<file path="config.mk">
export PLATFORM = ihp-sg13g2
export DESIGN_NAME = add_share_sched
export DESIGN_NICKNAME = d
export VERILOG_FILES = /design/src/rtl/add_share_pkg.sv /design/src/rtl/add_share_rr_arb.sv /design/src/rtl/add_share_sched.sv
export SDC_FILE = /design/constraint.sdc
export NUM_CORES = 1
export LEC_CHECK = 0
export BUFFER_PORTS_ARGS = -buffer_cell sg13g2_buf_4
export CAP_MARGIN = 20
export CORE_AREA = 22 22 108 111
export CTS_CLUSTER_SIZE = 5
export DETAILED_ROUTE_END_ITERATION = 7
export DIE_AREA = 0 0 130 133
export PLACE_DENSITY = 0.71
export SYNTH_ARGS = -nofsm -noshare
export SYNTH_HDL_FRONTEND = slang
export SYNTH_SLANG_ARGS = --single-unit
</file>
<file path="constraint.sdc">
create_clock -name clk -period 1.3 [get_ports clk]
set_input_delay 0.065 -clock clk [delete_from_list [all_inputs] [get_ports clk]]
set_output_delay 0.065 -clock clk [all_outputs]
set_load 0.005 [all_outputs]
</file>
<file path="src/rtl/add_share_pkg.sv">
// Shared types for the time-shared adder scheduler: FSM state encoding and requester id width.
package add_share_pkg;
    typedef enum logic {
        IDLE = 1'b0,
        RESP = 1'b1
    } state_t;

    localparam int REQ_ID_W = 1;
endpackage

</file>
<file path="src/rtl/add_share_rr_arb.sv">
// Two-way round-robin grant: a lone valid wins outright, a tie goes to the requester
// that did not win last time.
module add_share_rr_arb (
    input  logic [1:0] valid_i,
    input  logic       rr_last_i,
    output logic [1:0] grant_o
);
    always_comb begin
        grant_o = 2'b00;
        unique case (valid_i)
            2'b01:   grant_o = 2'b01;
            2'b10:   grant_o = 2'b10;
            2'b11:   grant_o = rr_last_i ? 2'b01 : 2'b10;
            default: grant_o = 2'b00;
        endcase
    end
endmodule

</file>
<file path="src/rtl/add_share_sched.sv">
// One WIDTH-bit adder shared by two valid/ready requesters, one transaction in flight.
// Build option ADD_SHARE_SCHED_STATS_EN adds saturating per-requester grant counters.
module add_share_sched
    import add_share_pkg::*;
#(
    parameter int WIDTH = 8,
    parameter int CNT_W = 8
) (
    input  logic             clk,
    input  logic             rst_n,
    input  logic             req0_valid,
    output logic             req0_ready,
    input  logic [WIDTH-1:0] req0_a,
    input  logic [WIDTH-1:0] req0_b,
    input  logic             req1_valid,
    output logic             req1_ready,
    input  logic [WIDTH-1:0] req1_a,
    input  logic [WIDTH-1:0] req1_b,
    output logic             res_valid,
    input  logic             res_ready,
    output logic [WIDTH-1:0] res_sum,
    output logic             res_carry,
    output logic             res_id,
    output logic [CNT_W-1:0] cnt0,
    output logic [CNT_W-1:0] cnt1,
    output state_t           dbg_state
);
    // Handshake: a side transfers in a cycle where its valid and ready are both high at the
    // rising edge; ready may depend on valid, and result outputs hold while res_valid&~res_ready.
    state_t                state_q, state_d;
    logic                  rr_last_q, rr_last_d;
    logic [WIDTH-1:0]      sum_q, sum_d;
    logic                  carry_q, carry_d;
    logic [REQ_ID_W-1:0]   id_q, id_d;
    logic [1:0]            arb_grant;
    logic [1:0]            grant;

    add_share_rr_arb u_arb (
        .valid_i   ({req1_valid, req0_valid}),
        .rr_last_i (rr_last_q),
        .grant_o   (arb_grant)
    );

    // Grants only exist in IDLE and never while reset is asserted.
    assign grant      = (state_q == IDLE && rst_n) ? arb_grant : 2'b00;
    assign req0_ready = grant[0];
    assign req1_ready = grant[1];

    always_comb begin
        state_d   = state_q;
        rr_last_d = rr_last_q;
        sum_d     = sum_q;
        carry_d   = carry_q;
        id_d      = id_q;
        unique case (state_q)
            IDLE: begin
                if (grant[1]) begin
                    {carry_d, sum_d} = {1'b0, req1_a} + {1'b0, req1_b};
                    id_d      = 1'b1;
                    rr_last_d = 1'b1;
                    state_d   = RESP;
                end else if (grant[0]) begin
                    {carry_d, sum_d} = {1'b0, req0_a} + {1'b0, req0_b};
                    id_d      = 1'b0;
                    rr_last_d = 1'b0;
                    state_d   = RESP;
                end
            end
            RESP: begin
                if (res_ready) state_d = IDLE;
            end
            default: state_d = IDLE;
        endcase
    end

    always_ff @(posedge clk) begin
        if (!rst_n) begin
            state_q   <= IDLE;
            rr_last_q <= 1'b1;
            sum_q     <= '0;
            carry_q   <= 1'b0;
            id_q      <= '0;
        end else begin
            state_q   <= state_d;
            rr_last_q <= rr_last_d;
            sum_q     <= sum_d;
            carry_q   <= carry_d;
            id_q      <= id_d;
        end
    end

    assign res_valid = (state_q == RESP);
    assign res_sum   = sum_q;
    assign res_carry = carry_q;
    assign res_id    = id_q;
    assign dbg_state = state_q;

`ifdef ADD_SHARE_SCHED_STATS_EN
    localparam logic [CNT_W-1:0] CNT_MAX = '1;
    localparam logic [CNT_W-1:0] CNT_ONE = {{(CNT_W-1){1'b0}}, 1'b1};
    logic [CNT_W-1:0] cnt0_q, cnt1_q;

    always_ff @(posedge clk) begin
        if (!rst_n) begin
            cnt0_q <= '0;
            cnt1_q <= '0;
        end else begin
            if (grant[0] && cnt0_q != CNT_MAX) cnt0_q <= cnt0_q + CNT_ONE;
            if (grant[1] && cnt1_q != CNT_MAX) cnt1_q <= cnt1_q + CNT_ONE;
        end
    end

    assign cnt0 = cnt0_q;
    assign cnt1 = cnt1_q;
`else
    assign cnt0 = '0;
    assign cnt1 = '0;
`endif
endmodule

</file>
# After elaboration in Yosys (flattened, before gate mapping)
# Cells that the tools add are included.
word_totals:
  ff_bits: 12
  in_bits: 37
  output_inout_bits: 30
  wordCells: 27
op_classes:
  add_sub_neg: 2
  n_eq_ne: 3
  mux: 13
  bitwise_logic: 1
  reduce_logical: 3
op_table:
  columns: ["cell", "count"]
  rows:
  - ["adder 8 x 8 -> 9 bit", 2]
  - ["two-way mux 8 bit", 2]
  - ["two-way mux 1 bit", 7]
  - ["one-hot mux 2 bit (3 select lines)", 1]
  - ["== test 2 bit (second input constant)", 2]
  - ["two-way mux 2 bit", 2]
  - ["== test 2 x 1 -> 1 bit (second input constant)", 1]
  - ["one-hot mux 1 bit (2 select lines)", 1]
  - ["AND reduction 2 bit", 1]
  - ["nonzero test 2 bit", 1]
  - ["logical AND 1 bit", 1]
  - ["NOT 1 bit", 1]

# Longest topological paths before layout
# Gate-level depths: netlist of run 1.
logic_depth:
  ltp_word: 6
  mapped_depth: 10
  depth_no_buf: 8

# Cells and area by module
# Synthesis of run 1 repeated with hierarchy kept, for this count alone.
unflattened:
  cells_unflattened: 222
  hier_area_um2: 2610.8
modules_own_cells:
  columns: ["module", "n_inst", "cells_each", "area_each_um2"]
  rows:
  - ["add_share_sched", 1, 218, 2578.2]
  - ["add_share_rr_arb", 1, 4, 32.7]

# Worst setup path after synthesis of run 1
# No wires, ideal clock.
synth_timing:
  path_kind: "in2reg"
  from: "input req1_b[0]"
  to: "register sum_q[5], in the netlist res_sum[5]"
  setup_time_ns: 0.138
  t_arrival_ns: 0.854
  t_required_ns: 1.162
  path_slack_ns: 0.308
  path_stages: 7
  path_buffers: 0
  cell_sequence: "a21o_1 a221oi_1 nor2_2 a21oi_2 nor2_1 xnor2_1 a221oi_1"
synth_between:
  elab_chain_len: 2
synth_rtl:
  columns: ["item", "line_no", "source"]
  rows:
  - ["start: declaration", "add_share_sched.sv:18", "input logic [WIDTH-1:0] req1_b,"]
  - ["adder 8 x 8 -> 9 bit", "add_share_sched.sv:58", "{carry_d, sum_d} = {1'b0, req1_a} + {1'b0, req1_b};"]
  - ["two-way mux 8 bit", "add_share_sched.sv:57", "if (grant[1]) begin"]
  - ["end signal: assignment", "add_share_sched.sv:86", "sum_q <= sum_d;"]
  - ["end: declaration", "add_share_sched.sv:32", "logic [WIDTH-1:0] sum_q, sum_d;"]
# No other way between the ends.
# A chain may end at the register's enable or synchronous reset.

# Worst setup path in the final report of run 1
layout_timing:
  from: "register rr_last_q"
  to: "register sum_q[7], in the netlist res_sum[7]"
layout_between:
  elab_chain_len: 5
  word_cells_on_any_way: 6
  classes_between: "mux: 4; reduce/logical: 2"
layout_rtl:
  columns: ["item", "line_no", "source"]
  rows:
  - ["start: declaration", "add_share_sched.sv:31", "logic rr_last_q, rr_last_d;"]
  - ["start signal: assignment", "add_share_sched.sv:85", "rr_last_q <= rr_last_d;"]
  - ["two-way mux 2 bit (*)", "add_share_rr_arb.sv:13", "2'b11: grant_o = rr_last_i ? 2'b01 : 2'b10;"]
  - ["one-hot mux 2 bit (3 select lines) (*)", "add_share_rr_arb.sv:10", "unique case (valid_i)"]
  - ["two-way mux 2 bit (*)", "add_share_sched.sv:45", "assign grant = (state_q == IDLE && rst_n) ? arb_grant : 2'b00;"]
  - ["nonzero test 2 bit (no line)", null, null]
  - ["AND reduction 2 bit (no line)", null, null]
# Mark *: on every way between the ends. The rest lies on a longest branch, timed or not.

==> results of run 1 <==
[cells by family after synthesis]
group	Yosys count	share of synthesized area (%)
buf+inv	29	9.30
compound gates	59	25.3
flops	12	23.5
other cells	2	0.581
simple gates	72	24.6
xor+xnor	25	14.5
mux	3	2.18
[metal layers]
layer	up-vias	global-route usage, %	part of all wire (%)
Metal5	-	0	0
Metal4	0	0.110	1.5
Metal3	19	7.55	43
Metal2	620	12.2	55
Metal1	807	-	-
[path summary, 6_finish.rpt]
check / startpoint / end / slack, ns
hold / removal: res_ready / dbg_state$_SDFF_PN0_ / 0.11
setup reg to reg: rr_last_q$_SDFFE_PN1P_ / res_sum[7]$_SDFFE_PN0P_ / 0.14
setup / recovery: rr_last_q$_SDFFE_PN1P_ / res_sum[7]$_SDFFE_PN0P_ / 0.14
hold reg to reg: res_id$_SDFFE_PN0P_ / res_id$_SDFFE_PN0P_ / 0.31
[critical path, stage by stage (launching register included)]
cell      delay, ns
dfrbpq_1       0.20
nand2b_1       0.08
nand3_1        0.27
inv_4          0.10
nand3_1        0.10
o21ai_1        0.12
nor4_1         0.08
a21oi_1        0.08
[report_power, final]
| part | switching [uW] | internal [uW] |
|---|---|---|
| Clock | 74.9 | 84.9 |
| Combinational | 175 | 187 |
| Sequential | 11.7 | 537 |
| Total | 261 | 808 |
[final cells by class]
type                    count  share of cell area (%)
flip-flops and latches     12                    17.6
repair buffers             60                    23.9
inverters                   7                    1.30
multi-input cells         159                    49.8
clock buffers               3                    1.30
tie cells                  28                    6.08
[registers in the layout (all words and copies together) (netlist names)]
| signal | flops |
|---|---|
| rr_last_q | 1 |
| res_id | 1 |
| res_sum | 8 |
| dbg_state | 1 |
| res_carry | 1 |
[stage by stage]
stage          hold slack (ns)  cells  setup WS, ns  total power, uW  cell area, um2
3_3_place_gp             0.290    266         0.116              911            3300
6_report                 0.109    269         0.141             1070            3340
5_1_grt                  0.108    269        0.0601             1130            3340
3_5_place_dp             0.289    266        0.0716              917            3300
4_1_cts                  0.106    269         0.137             1080            3340
2_1_floorplan            0.204    228         0.308              752            2690
[Yosys cell counts]
| library cell | instances | area, um2 |
|---|---|---|
| a22oi_1 | 2 | 21.7 |
| nor4_1 | 2 | 21.8 |
| o21ai_1 | 26 | 236 |
| inv_1 | 6 | 32.7 |
| xor2_1 | 8 | 116 |
| a221oi_1 | 9 | 131 |
| mux2_1 | 3 | 54.4 |
| nand2b_1 | 3 | 27.2 |
| tiehi | 1 | 7.26 |
| buf_4 | 1 | 14.5 |
| buf_1 | 17 | 123 |
| nor2_1 | 15 | 109 |
| nor2_2 | 1 | 10.9 |
| tielo | 1 | 7.26 |
| dfrbpq_1 | 12 | 588 |
| a21o_1 | 9 | 114 |
| and2_1 | 10 | 90.7 |
| a21oi_1 | 11 | 99.8 |
| xnor2_1 | 17 | 247 |
| buf_8 | 1 | 23.6 |
| or2_1 | 2 | 18.1 |
| nand2_1 | 17 | 123 |
| and3_1 | 3 | 38.1 |
| nand3_1 | 9 | 81.6 |
| nor2b_2 | 1 | 12.7 |
| nor2b_1 | 2 | 18.1 |
| buf_2 | 3 | 27.2 |
| nor3_1 | 7 | 63.5 |
| a21oi_2 | 2 | 29.0 |
| inv_4 | 1 | 10.9 |
==> metrics.md, run 1 <==
| Metric | Value |
|---|---|
| Outcome | `complete, no violations` |
| Via Count | `1446` |
| First-pass GRT wire length | `9.53 mm` |
| WL/cell | `22.3 um` |
| Worst Path Max Fanout | `7` |
| Max-slew violation count | `0` |
| FILL cells | `483` |
| Chip Width | `130 um` |
| Hpwl dp | `5.30 mm` |
| Antenna violations before repair | `0` |
| Metal3 routed WL | `2.59 mm` |
| DRC viols | `0` |
| Postcts setup bufs | `0` |
| TritonCTS Buffers | `3` |
| Antenna Violating Nets Remaining | `0` |
| All-Layer GR Usage | `4.81%` |
| TritonCTS Sinks | `12` |
| Fin util | `44.7%` |
| WL Metal4 | `93 um` |
| Clock-pin slew on the worst setup and hold paths | `0.04 ns` |
| FP Rows | `23` |
| Die area | `0.0173 mm2` |
| Synth Register Bits | `12` |
| Worst setup EP type | `flop` |
| Ant. Diodes | `0` |
| DIE HEIGHT | `133 um` |
| Most frequent cells in the layout | `buf_4 (53), o21ai_1 (26), nand2_1 (17), xnor2_1 (17), tielo (16)` |
| Worst Setup Start Kind | `flop` |
| Fin crit period | `1.16 ns` |
| Initial Util | `33.4%` |
| Syn Std Cell Area | `0.00250 mm2` |
| Post-CTS Hold Buffers | `0` |
| Max-slew headroom | `87.8%` |
| Fmax | `863 MHz` |
| Worst Path Arrival | `1.20 ns` |
| Final setup violation count | `0` |
| Worst Hold Depth | `3` |
| GRT Residual Overflow | `0` |
| Vias per cell | `5.38` |
| Vias in the first global route | `1539` |
| Pwr Density | `320 mW/mm2` |
| DR iter-0 viols | `42` |
| Clock Latency Late Sink | `0.17 ns` |
| WL Metal2 | `3.31 mm` |
| H-Tree Depth | `1` |
| CTS tree | `built` |
| Count of cell types in the netlist | `30` |
| Clk buf depth | `2` |
| Area occupied by multi-input gates | `0.00166 mm2` |
| Nets | `308` |
| Synthesis warning total | `1` |
| R2R depth | `7` |
| Drt first pass iters | `4` |
| Total core area | `0.00747 mm2` |
| Final Hold Vio Count | `0` |
| Mapped Avg Cell Area | `12.4 um2` |
| Final Skew | `0.00126 ns` |
| Mapped Cells | `202` |
| Tapcells | `0` |
| CP Class | `flop to flop` |
| Root Buffer | `buf_4` |
| Io pins | `67` |
| Fin crit share | `89.1%` |
| VDD IR max | `2.23 mV` |
| Pins over their fanout limit | `0` |
| Hold Crit Class | `input port to flop` |
| Final total negative setup slack | `0 ns` |
| Register area share after synthesis | `23.5%` |
| Pin count of the biggest net entering global routing | `9` |
| Commonest non-fill, non-tap cell in the layout | `buf_4` |
| Number of max-cap violations | `0` |
| RSZ-0062 raised after global routing | `false` |
| Synthesis-to-finish area growth | `33.8%` |
| DRT Wirelength | `6.00 mm` |
| Routability cong. | `0.537` |
| Lkg Pwr | `0.275 uW` |
| Worst Tran Pin Value | `0.307 ns` |
| Reg area | `588 um2` |
| # resized after CTS | `0` |
| WP data required | `1.34 ns` |
| I/O Buffers | `50` |
| Share of layout cells above drive strength 1 | `21.9%` |
Note: power is estimated with default switching activity, not from simulation.
==> inputs of run 2 (changes only) <==
- CORE_AREA: 22 22 108 111 -> 25 25 111 114
- DIE_AREA: 0 0 130 133 -> 0 0 136 139
- clock period: 1.3 -> 1.29 ns (I/O delays scaled with it)
==> run 2 against run 1 <==
- first-iteration DRC count grew 64%
- non-clock buffer count shrank 2
- count of clock-buffer cells in the layout is the same
- clock power grew 7%
- global-route usage shrank 0.35 points
- critical endpoint is now res_sum[0]$_SDFFE_PN0P_
==> metrics.md, run 2 (same netlist as run 1, synthesis figures left out) <==
| Metric | Value |
|---|---|
| Reg area | `588 um2` |
| Clock Latency Late Sink | `0.18 ns` |
| Hpwl dp | `5.40 mm` |
| Routability cong. | `0.500` |
| CP Class | `flop to flop` |
| Worst Path Max Fanout | `8` |
| Pin count of the biggest net entering global routing | `9` |
| Synthesis-to-finish area growth | `33.3%` |
| Io pins | `67` |
| I/O Buffers | `50` |
| Most frequent cells in the layout | `buf_4 (53), o21ai_1 (26), nand2_1 (17), xnor2_1 (17), tielo (16)` |
| Largest stage delay on the critical path | `0.23 ns` |
| Worst Hold Depth | `3` |
| Area occupied by multi-input gates | `0.00166 mm2` |
| Commonest non-fill, non-tap cell in the layout | `buf_4` |
| Worst Path Arrival | `1.14 ns` |
| Initial Util | `33.6%` |
| Die area | `0.0189 mm2` |
| DR iter-0 viols | `69` |
| Hold Crit Class | `input port to flop` |
| Slowest cell on crit path | `dfrbpq_1` |
| Tapcells | `0` |
| Root Buffer | `buf_4` |
| Final Hold Vio Count | `0` |
| Fin crit period | `1.08 ns` |
| Chip Width | `136 um` |
| Fin util | `44.8%` |
| WL/cell | `22.9 um` |
| H-Tree Depth | `1` |
| TritonCTS Sinks | `12` |
| Via Count | `1460` |
| RSZ-0062 raised after global routing | `false` |
| Clk buf depth | `2` |
| First-pass GRT wire length | `9.56 mm` |
| Final total negative setup slack | `0 ns` |
| Vias per cell | `5.47` |
| Antenna Violating Nets Remaining | `0` |
| Cell family with most CP delay | `buffers and inverters` |
| DRT Wirelength | `6.12 mm` |
| GRT Residual Overflow | `0` |
| Postcts setup bufs | `0` |
| Vias in the first global route | `1501` |
| Clock-pin slew on the worst setup and hold paths | `0.05 ns` |
| All-Layer GR Usage | `4.46%` |
| Pwr Density | `326 mW/mm2` |
| DRC viols | `0` |
| WP data required | `1.35 ns` |
| CP cell instances | `nor2b_2 > nand3_1 > buf_2 > inv_4 > buf_1 > a22oi_1 > o21ai_1 > nor2_1` |
| Antenna violations before repair | `0` |
| TritonCTS Buffers | `3` |
| Number of max-cap violations | `0` |
| Outcome | `complete, no violations` |
| DIE HEIGHT | `139 um` |
| Buf+Inv Stages, Crit Path | `3` |
| FILL cells | `494` |
| Number of flip-flops in the largest register | `8` |
| Fin crit share | `83.4%` |
| Drt first pass iters | `4` |
| Worst setup EP type | `flop` |
| R2R depth | `8` |
| VDD IR max | `1.86 mV` |
| Total core area | `0.00743 mm2` |
| Max-slew violation count | `0` |
| Fmax | `929 MHz` |
| Share of layout cells above drive strength 1 | `22.5%` |
| Final Skew | `0.00592 ns` |
| Worst Tran Pin Value | `0.258 ns` |
| Max-slew headroom | `89.7%` |
| Nets | `306` |
| Ant. Diodes | `0` |
| Final setup violation count | `0` |
| Crit. path cell count | `8` |
| FP Rows | `23` |
| Post-CTS Hold Buffers | `0` |
| # resized after CTS | `0` |
| Lkg Pwr | `0.270 uW` |
| CTS tree | `built` |
| Worst Setup Start Kind | `flop` |
| Pins over their fanout limit | `0` |
run 2: cell count changes in the layout (fill, tap and decap cells not counted):
cell | before | now
buf_1 | 9 | 6
buf_2 | 1 | 2
run 2: cell type report:
type / instances / area share [%]
Clock buffer: 3 / 1.31
Timing Repair Buffer: 58 / 23.7
Sequential cell: 12 / 17.7
Inverter: 7 / 1.31
Multi-Input combinational cell: 159 / 50.0
Tie cell: 28 / 6.10
run 2: path summary, 6_finish.rpt:
| path | slack (ns) | endpoint | from |
|---|---|---|---|
| min | 0.1 | dbg_state$_SDFF_PN0_ | res_ready |
| min reg2reg | 0.32 | res_id$_SDFFE_PN0P_ | res_id$_SDFFE_PN0P_ |
| max reg2reg | 0.21 | res_sum[0]$_SDFFE_PN0P_ | dbg_state$_SDFF_PN0_ |
| max | 0.21 | res_sum[0]$_SDFFE_PN0P_ | dbg_state$_SDFF_PN0_ |
run 2: where the power goes:
part / internal [uW] / switching (uW)
logic: 187 / 173
clock network: 85.8 / 85.3
registers: 540 / 13.9
total: 813 / 273
run 2: stage by stage:
stage | hold slack [ns] | area [um2] | worst slack, ns | power [uW] | cells
after floorplan | 0.203 | 2690 | 0.298 | 758 | 228
after global placement | 0.285 | 3290 | 0.0906 | 916 | 264
after detailed placement | 0.282 | 3290 | 0.0943 | 922 | 264
after CTS | 0.0953 | 3330 | 0.206 | 1090 | 267
after global routing | 0.110 | 3330 | 0.0890 | 1150 | 267
final | 0.0952 | 3330 | 0.214 | 1090 | 267
run 2: metal layers:
| layer | global-route usage (%) | routed length (um) |
|---|---|---|
| Metal5 | 0 | 0 |
| Metal4 | 0 | 98 |
| Metal3 | 6.83 | 2650 |
| Metal2 | 11.4 | 3380 |
run 2: worst register-to-register path: stages, from the launching register on:
cell and delay (ns):
dfrbpq_1 0.23, nor2b_2 0.07, nand3_1 0.08, buf_2 0.13, inv_4 0.06, buf_1 0.16, a22oi_1 0.13, o21ai_1 0.06
nor2_1 0.05
==> inputs of run 3 (changes only) <==
- ABC_AREA: default -> 1
- CORE_AREA: 25 25 111 114 -> 25 25 102 105
- DIE_AREA: 0 0 136 139 -> 0 0 127 130
- PLACE_DENSITY: 0.71 -> 0.73
- clock period: 1.29 -> 1.1 ns (I/O delays scaled with it)
==> run 3 against run 2 <==
- the run now ends with negative setup slack unresolved
- flip-flop and latch count is the same
- sequential share of layout area grew 0.96 points
- routed wire length shrank 12%
- non-clock buffer count grew 37
==> metrics.md, run 3 <==
| Metric | Value |
|---|---|
| Outcome | `finished with violations` |
| Failing checks | `negative setup slack` |
| Drt first pass iters | `4` |
| Fin crit period | `1.11 ns` |
| Hpwl dp | `4.36 mm` |
| Pwr Density | `406 mW/mm2` |
| WL/cell | `20.6 um` |
| Hold Crit Class | `input port to flop` |
| Pins over their fanout limit | `0` |
| I/O Buffers | `50` |
| Simple-gate area share of the yosys netlist | `31.7%` |
| Fin util | `54.7%` |
| Fmax | `903 MHz` |
| Clock-pin slew on the worst setup and hold paths | `0.05 ns` |
| Post-place setup slack | `-0.126 ns` |
| Max-slew headroom | `94.1%` |
| Share of layout cells above drive strength 1 | `30.5%` |
| Worst Path Max Fanout | `2` |
| H-Tree Depth | `1` |
| WL Metal4 | `133 um` |
| Buf+Inv Stages, Crit Path | `9` |
| Commonest non-fill, non-tap cell in the layout | `buf_4` |
| Routability cong. | `0.530` |
| Metal3 routed WL | `2.46 mm` |
| Most frequent cells in the layout | `buf_4 (51), buf_1 (43), nand2_1 (27)` |
| Clk buf depth | `2` |
| DR iter-0 viols | `66` |
| Ant. Diodes | `0` |
| Post-synth top area cell | `dfrbpq_1` |
| Largest stage delay on the critical path | `0.17 ns` |
| Post-synthesis xor/xnor area fraction | `16.1%` |
| Worst Path Arrival | `1.14 ns` |
| All-Layer GR Usage | `4.02%` |
| Vias per cell | `4.60` |
| Highest Signal Layer | `Metal4` |
| Worst Tran Pin Value | `0.148 ns` |
| Post-synthesis mux area share | `0%` |
| Placed insts | `235` |
| Largest family of logic cells by synthesized area | `simple AND/OR/NAND/NOR gates` |
| Post-CTS Hold Buffers | `0` |
| Cell Count, Final, Fillers Out | `262` |
| Hold_ws | `0.0599 ns` |
| Antenna Violating Nets Remaining | `0` |
| Synth area leaders | `dfrbpq_1 (30%), nand2_1 (10%), nand2_2 (8.2%)` |
| Clock Latency Late Sink | `0.17 ns` |
| Vias in the first global route | `1217` |
| Slowest cell on crit path | `a221oi_1` |
| Worst Setup Start Kind | `input port` |
| Mapped Cells | `157` |
| GRT Residual Overflow | `0` |
| Chip Width | `127 um` |
| Final setup violation count | `1` |
| Cell family with most CP delay | `buffers and inverters` |
| Io pins | `67` |
| VDD IR max | `2.73 mV` |
| Register area share after synthesis | `29.6%` |
| Count of cell types in the netlist | `25` |
| Total core area | `0.00577 mm2` |
| Compound-cell area share of the yosys netlist | `11.9%` |
| Mapped Avg Cell Area | `12.6 um2` |
| FP Rows | `20` |
| Lkg Pwr | `0.183 uW` |
| Worst Slack Setup Final | `-0.00754 ns` |
| WL Metal2 | `2.80 mm` |
| Final Skew | `0.00218 ns` |
| DIE HEIGHT | `130 um` |
| Synth Register Bits | `12` |
| Antenna violations before repair | `0` |
| TritonCTS Buffers | `3` |
| CTS tree | `built` |
| Final Hold Vio Count | `0` |
| Fin crit share | `101%` |
| Nets | `301` |
| Via Count | `1205` |
| TritonCTS Sinks | `12` |
| Max-slew violation count | `0` |
| Worst setup EP type | `flop` |
| Share of the synthesized area in the top cell type | `29.6%` |
| First-pass GRT wire length | `7.34 mm` |
| CP cell instances | `buf_8 > nand2_2 > o21ai_1 > buf_1 > buf_1 > buf_1 > buf_1 > buf_1 > buf_1 > buf_1 > buf_1 > xnor2_1 > a221oi_1` |
| Most numerous cell in the Yosys netlist | `nand2_1` |
| Syn Std Cell Area | `0.00198 mm2` |
| Dominant synthesized flop cell | `dfrbpq_1` |
| DRC viols | `0` |
| Number of max-cap violations | `0` |
| DRT Wirelength | `5.40 mm` |
| CP Class | `input port to flop` |
| Tapcells | `0` |
| Die area | `0.0165 mm2` |
| Number of flip-flops in the largest register | `8` |
| WP data required | `1.13 ns` |
| Initial Util | `34.4%` |
| Root Buffer | `buf_4` |
| Critical Path Most Common Cell | `buf_1` |
| Pin count of the biggest net entering global routing | `9` |
| Synthesis-to-finish area growth | `59.2%` |
| Post-synth top cells | `nand2_1 (28), buf_1 (17), nand2_2 (15)` |
| Synthesis warning total | `1` |
[run 3: worst paths after layout]
check / startpoint / to / slack [ns] / cells after the start
worst max-delay path: req1_a[0] / res_sum[2]$_SDFFE_PN0P_ / -0.008 / 13
worst max register to register: dbg_state$_SDFF_PN0_ / res_sum[2]$_SDFFE_PN0P_ / 0.10 / 8
worst min-delay path: rst_n / res_sum[1]$_SDFFE_PN0P_ / 0.06 / 3
worst min register to register: res_id$_SDFFE_PN0P_ / res_id$_SDFFE_PN0P_ / 0.31 / 2
[run 3: repair_timing]
action / 4_1_cts / 5_1_grt
gates resized for setup: 0 / 8
hold endpoints to repair: 0 / 0
setup endpoints to repair: 0 / 9
setup buffers: 0 / 24
[run 3: power breakdown]
group / total [uW] / internal, uW / switching (uW)
logic: 427 / 237 / 190
registers: 655 / 639 / 16.0
clock network: 199 / 101 / 97.9
[run 3: per-layer routing]
layer,up-vias,GRT usage [%]
Metal3,23,7.25
Metal5,-,0
Metal2,493,8.94
Metal4,0,0
Metal1,689,-
[run 3: tightest hold or removal path: cells and delay by family]
kind	cells	cell delay, ns
compound gates	2	0.07
buf+inv	1	0.08
[run 3: through the flow]
stage | area (um2) | TNS [ns] | total power [uW]
floorplan | 2170 | 0 | 863
global placement | 2900 | -0.207 | 1040
global route | 3160 | -0.188 | 1360
finish | 3160 | -0.00754 | 1280
detailed placement | 2900 | -0.267 | 1050
CTS | 2950 | 0 | 1250
[run 3: cell type report]
cell class	count	area (um2)
Tie cell	28	203
Sequential cell	12	588
Fill cell	355	2610
Inverter	7	49.0
Timing Repair Buffer	95	1070
Clock buffer	3	43.5
Multi-Input combinational cell	117	1200
[run 3: kinds of logic (layout without fill, tap and decap cells)]
kind of cell    count (synthesis)  after routing
xor+xnor                       22             22
compound gates                 23             23
other cells                     2             28
simple gates                   72             72
buf+inv                        26            105
flops                          12             12
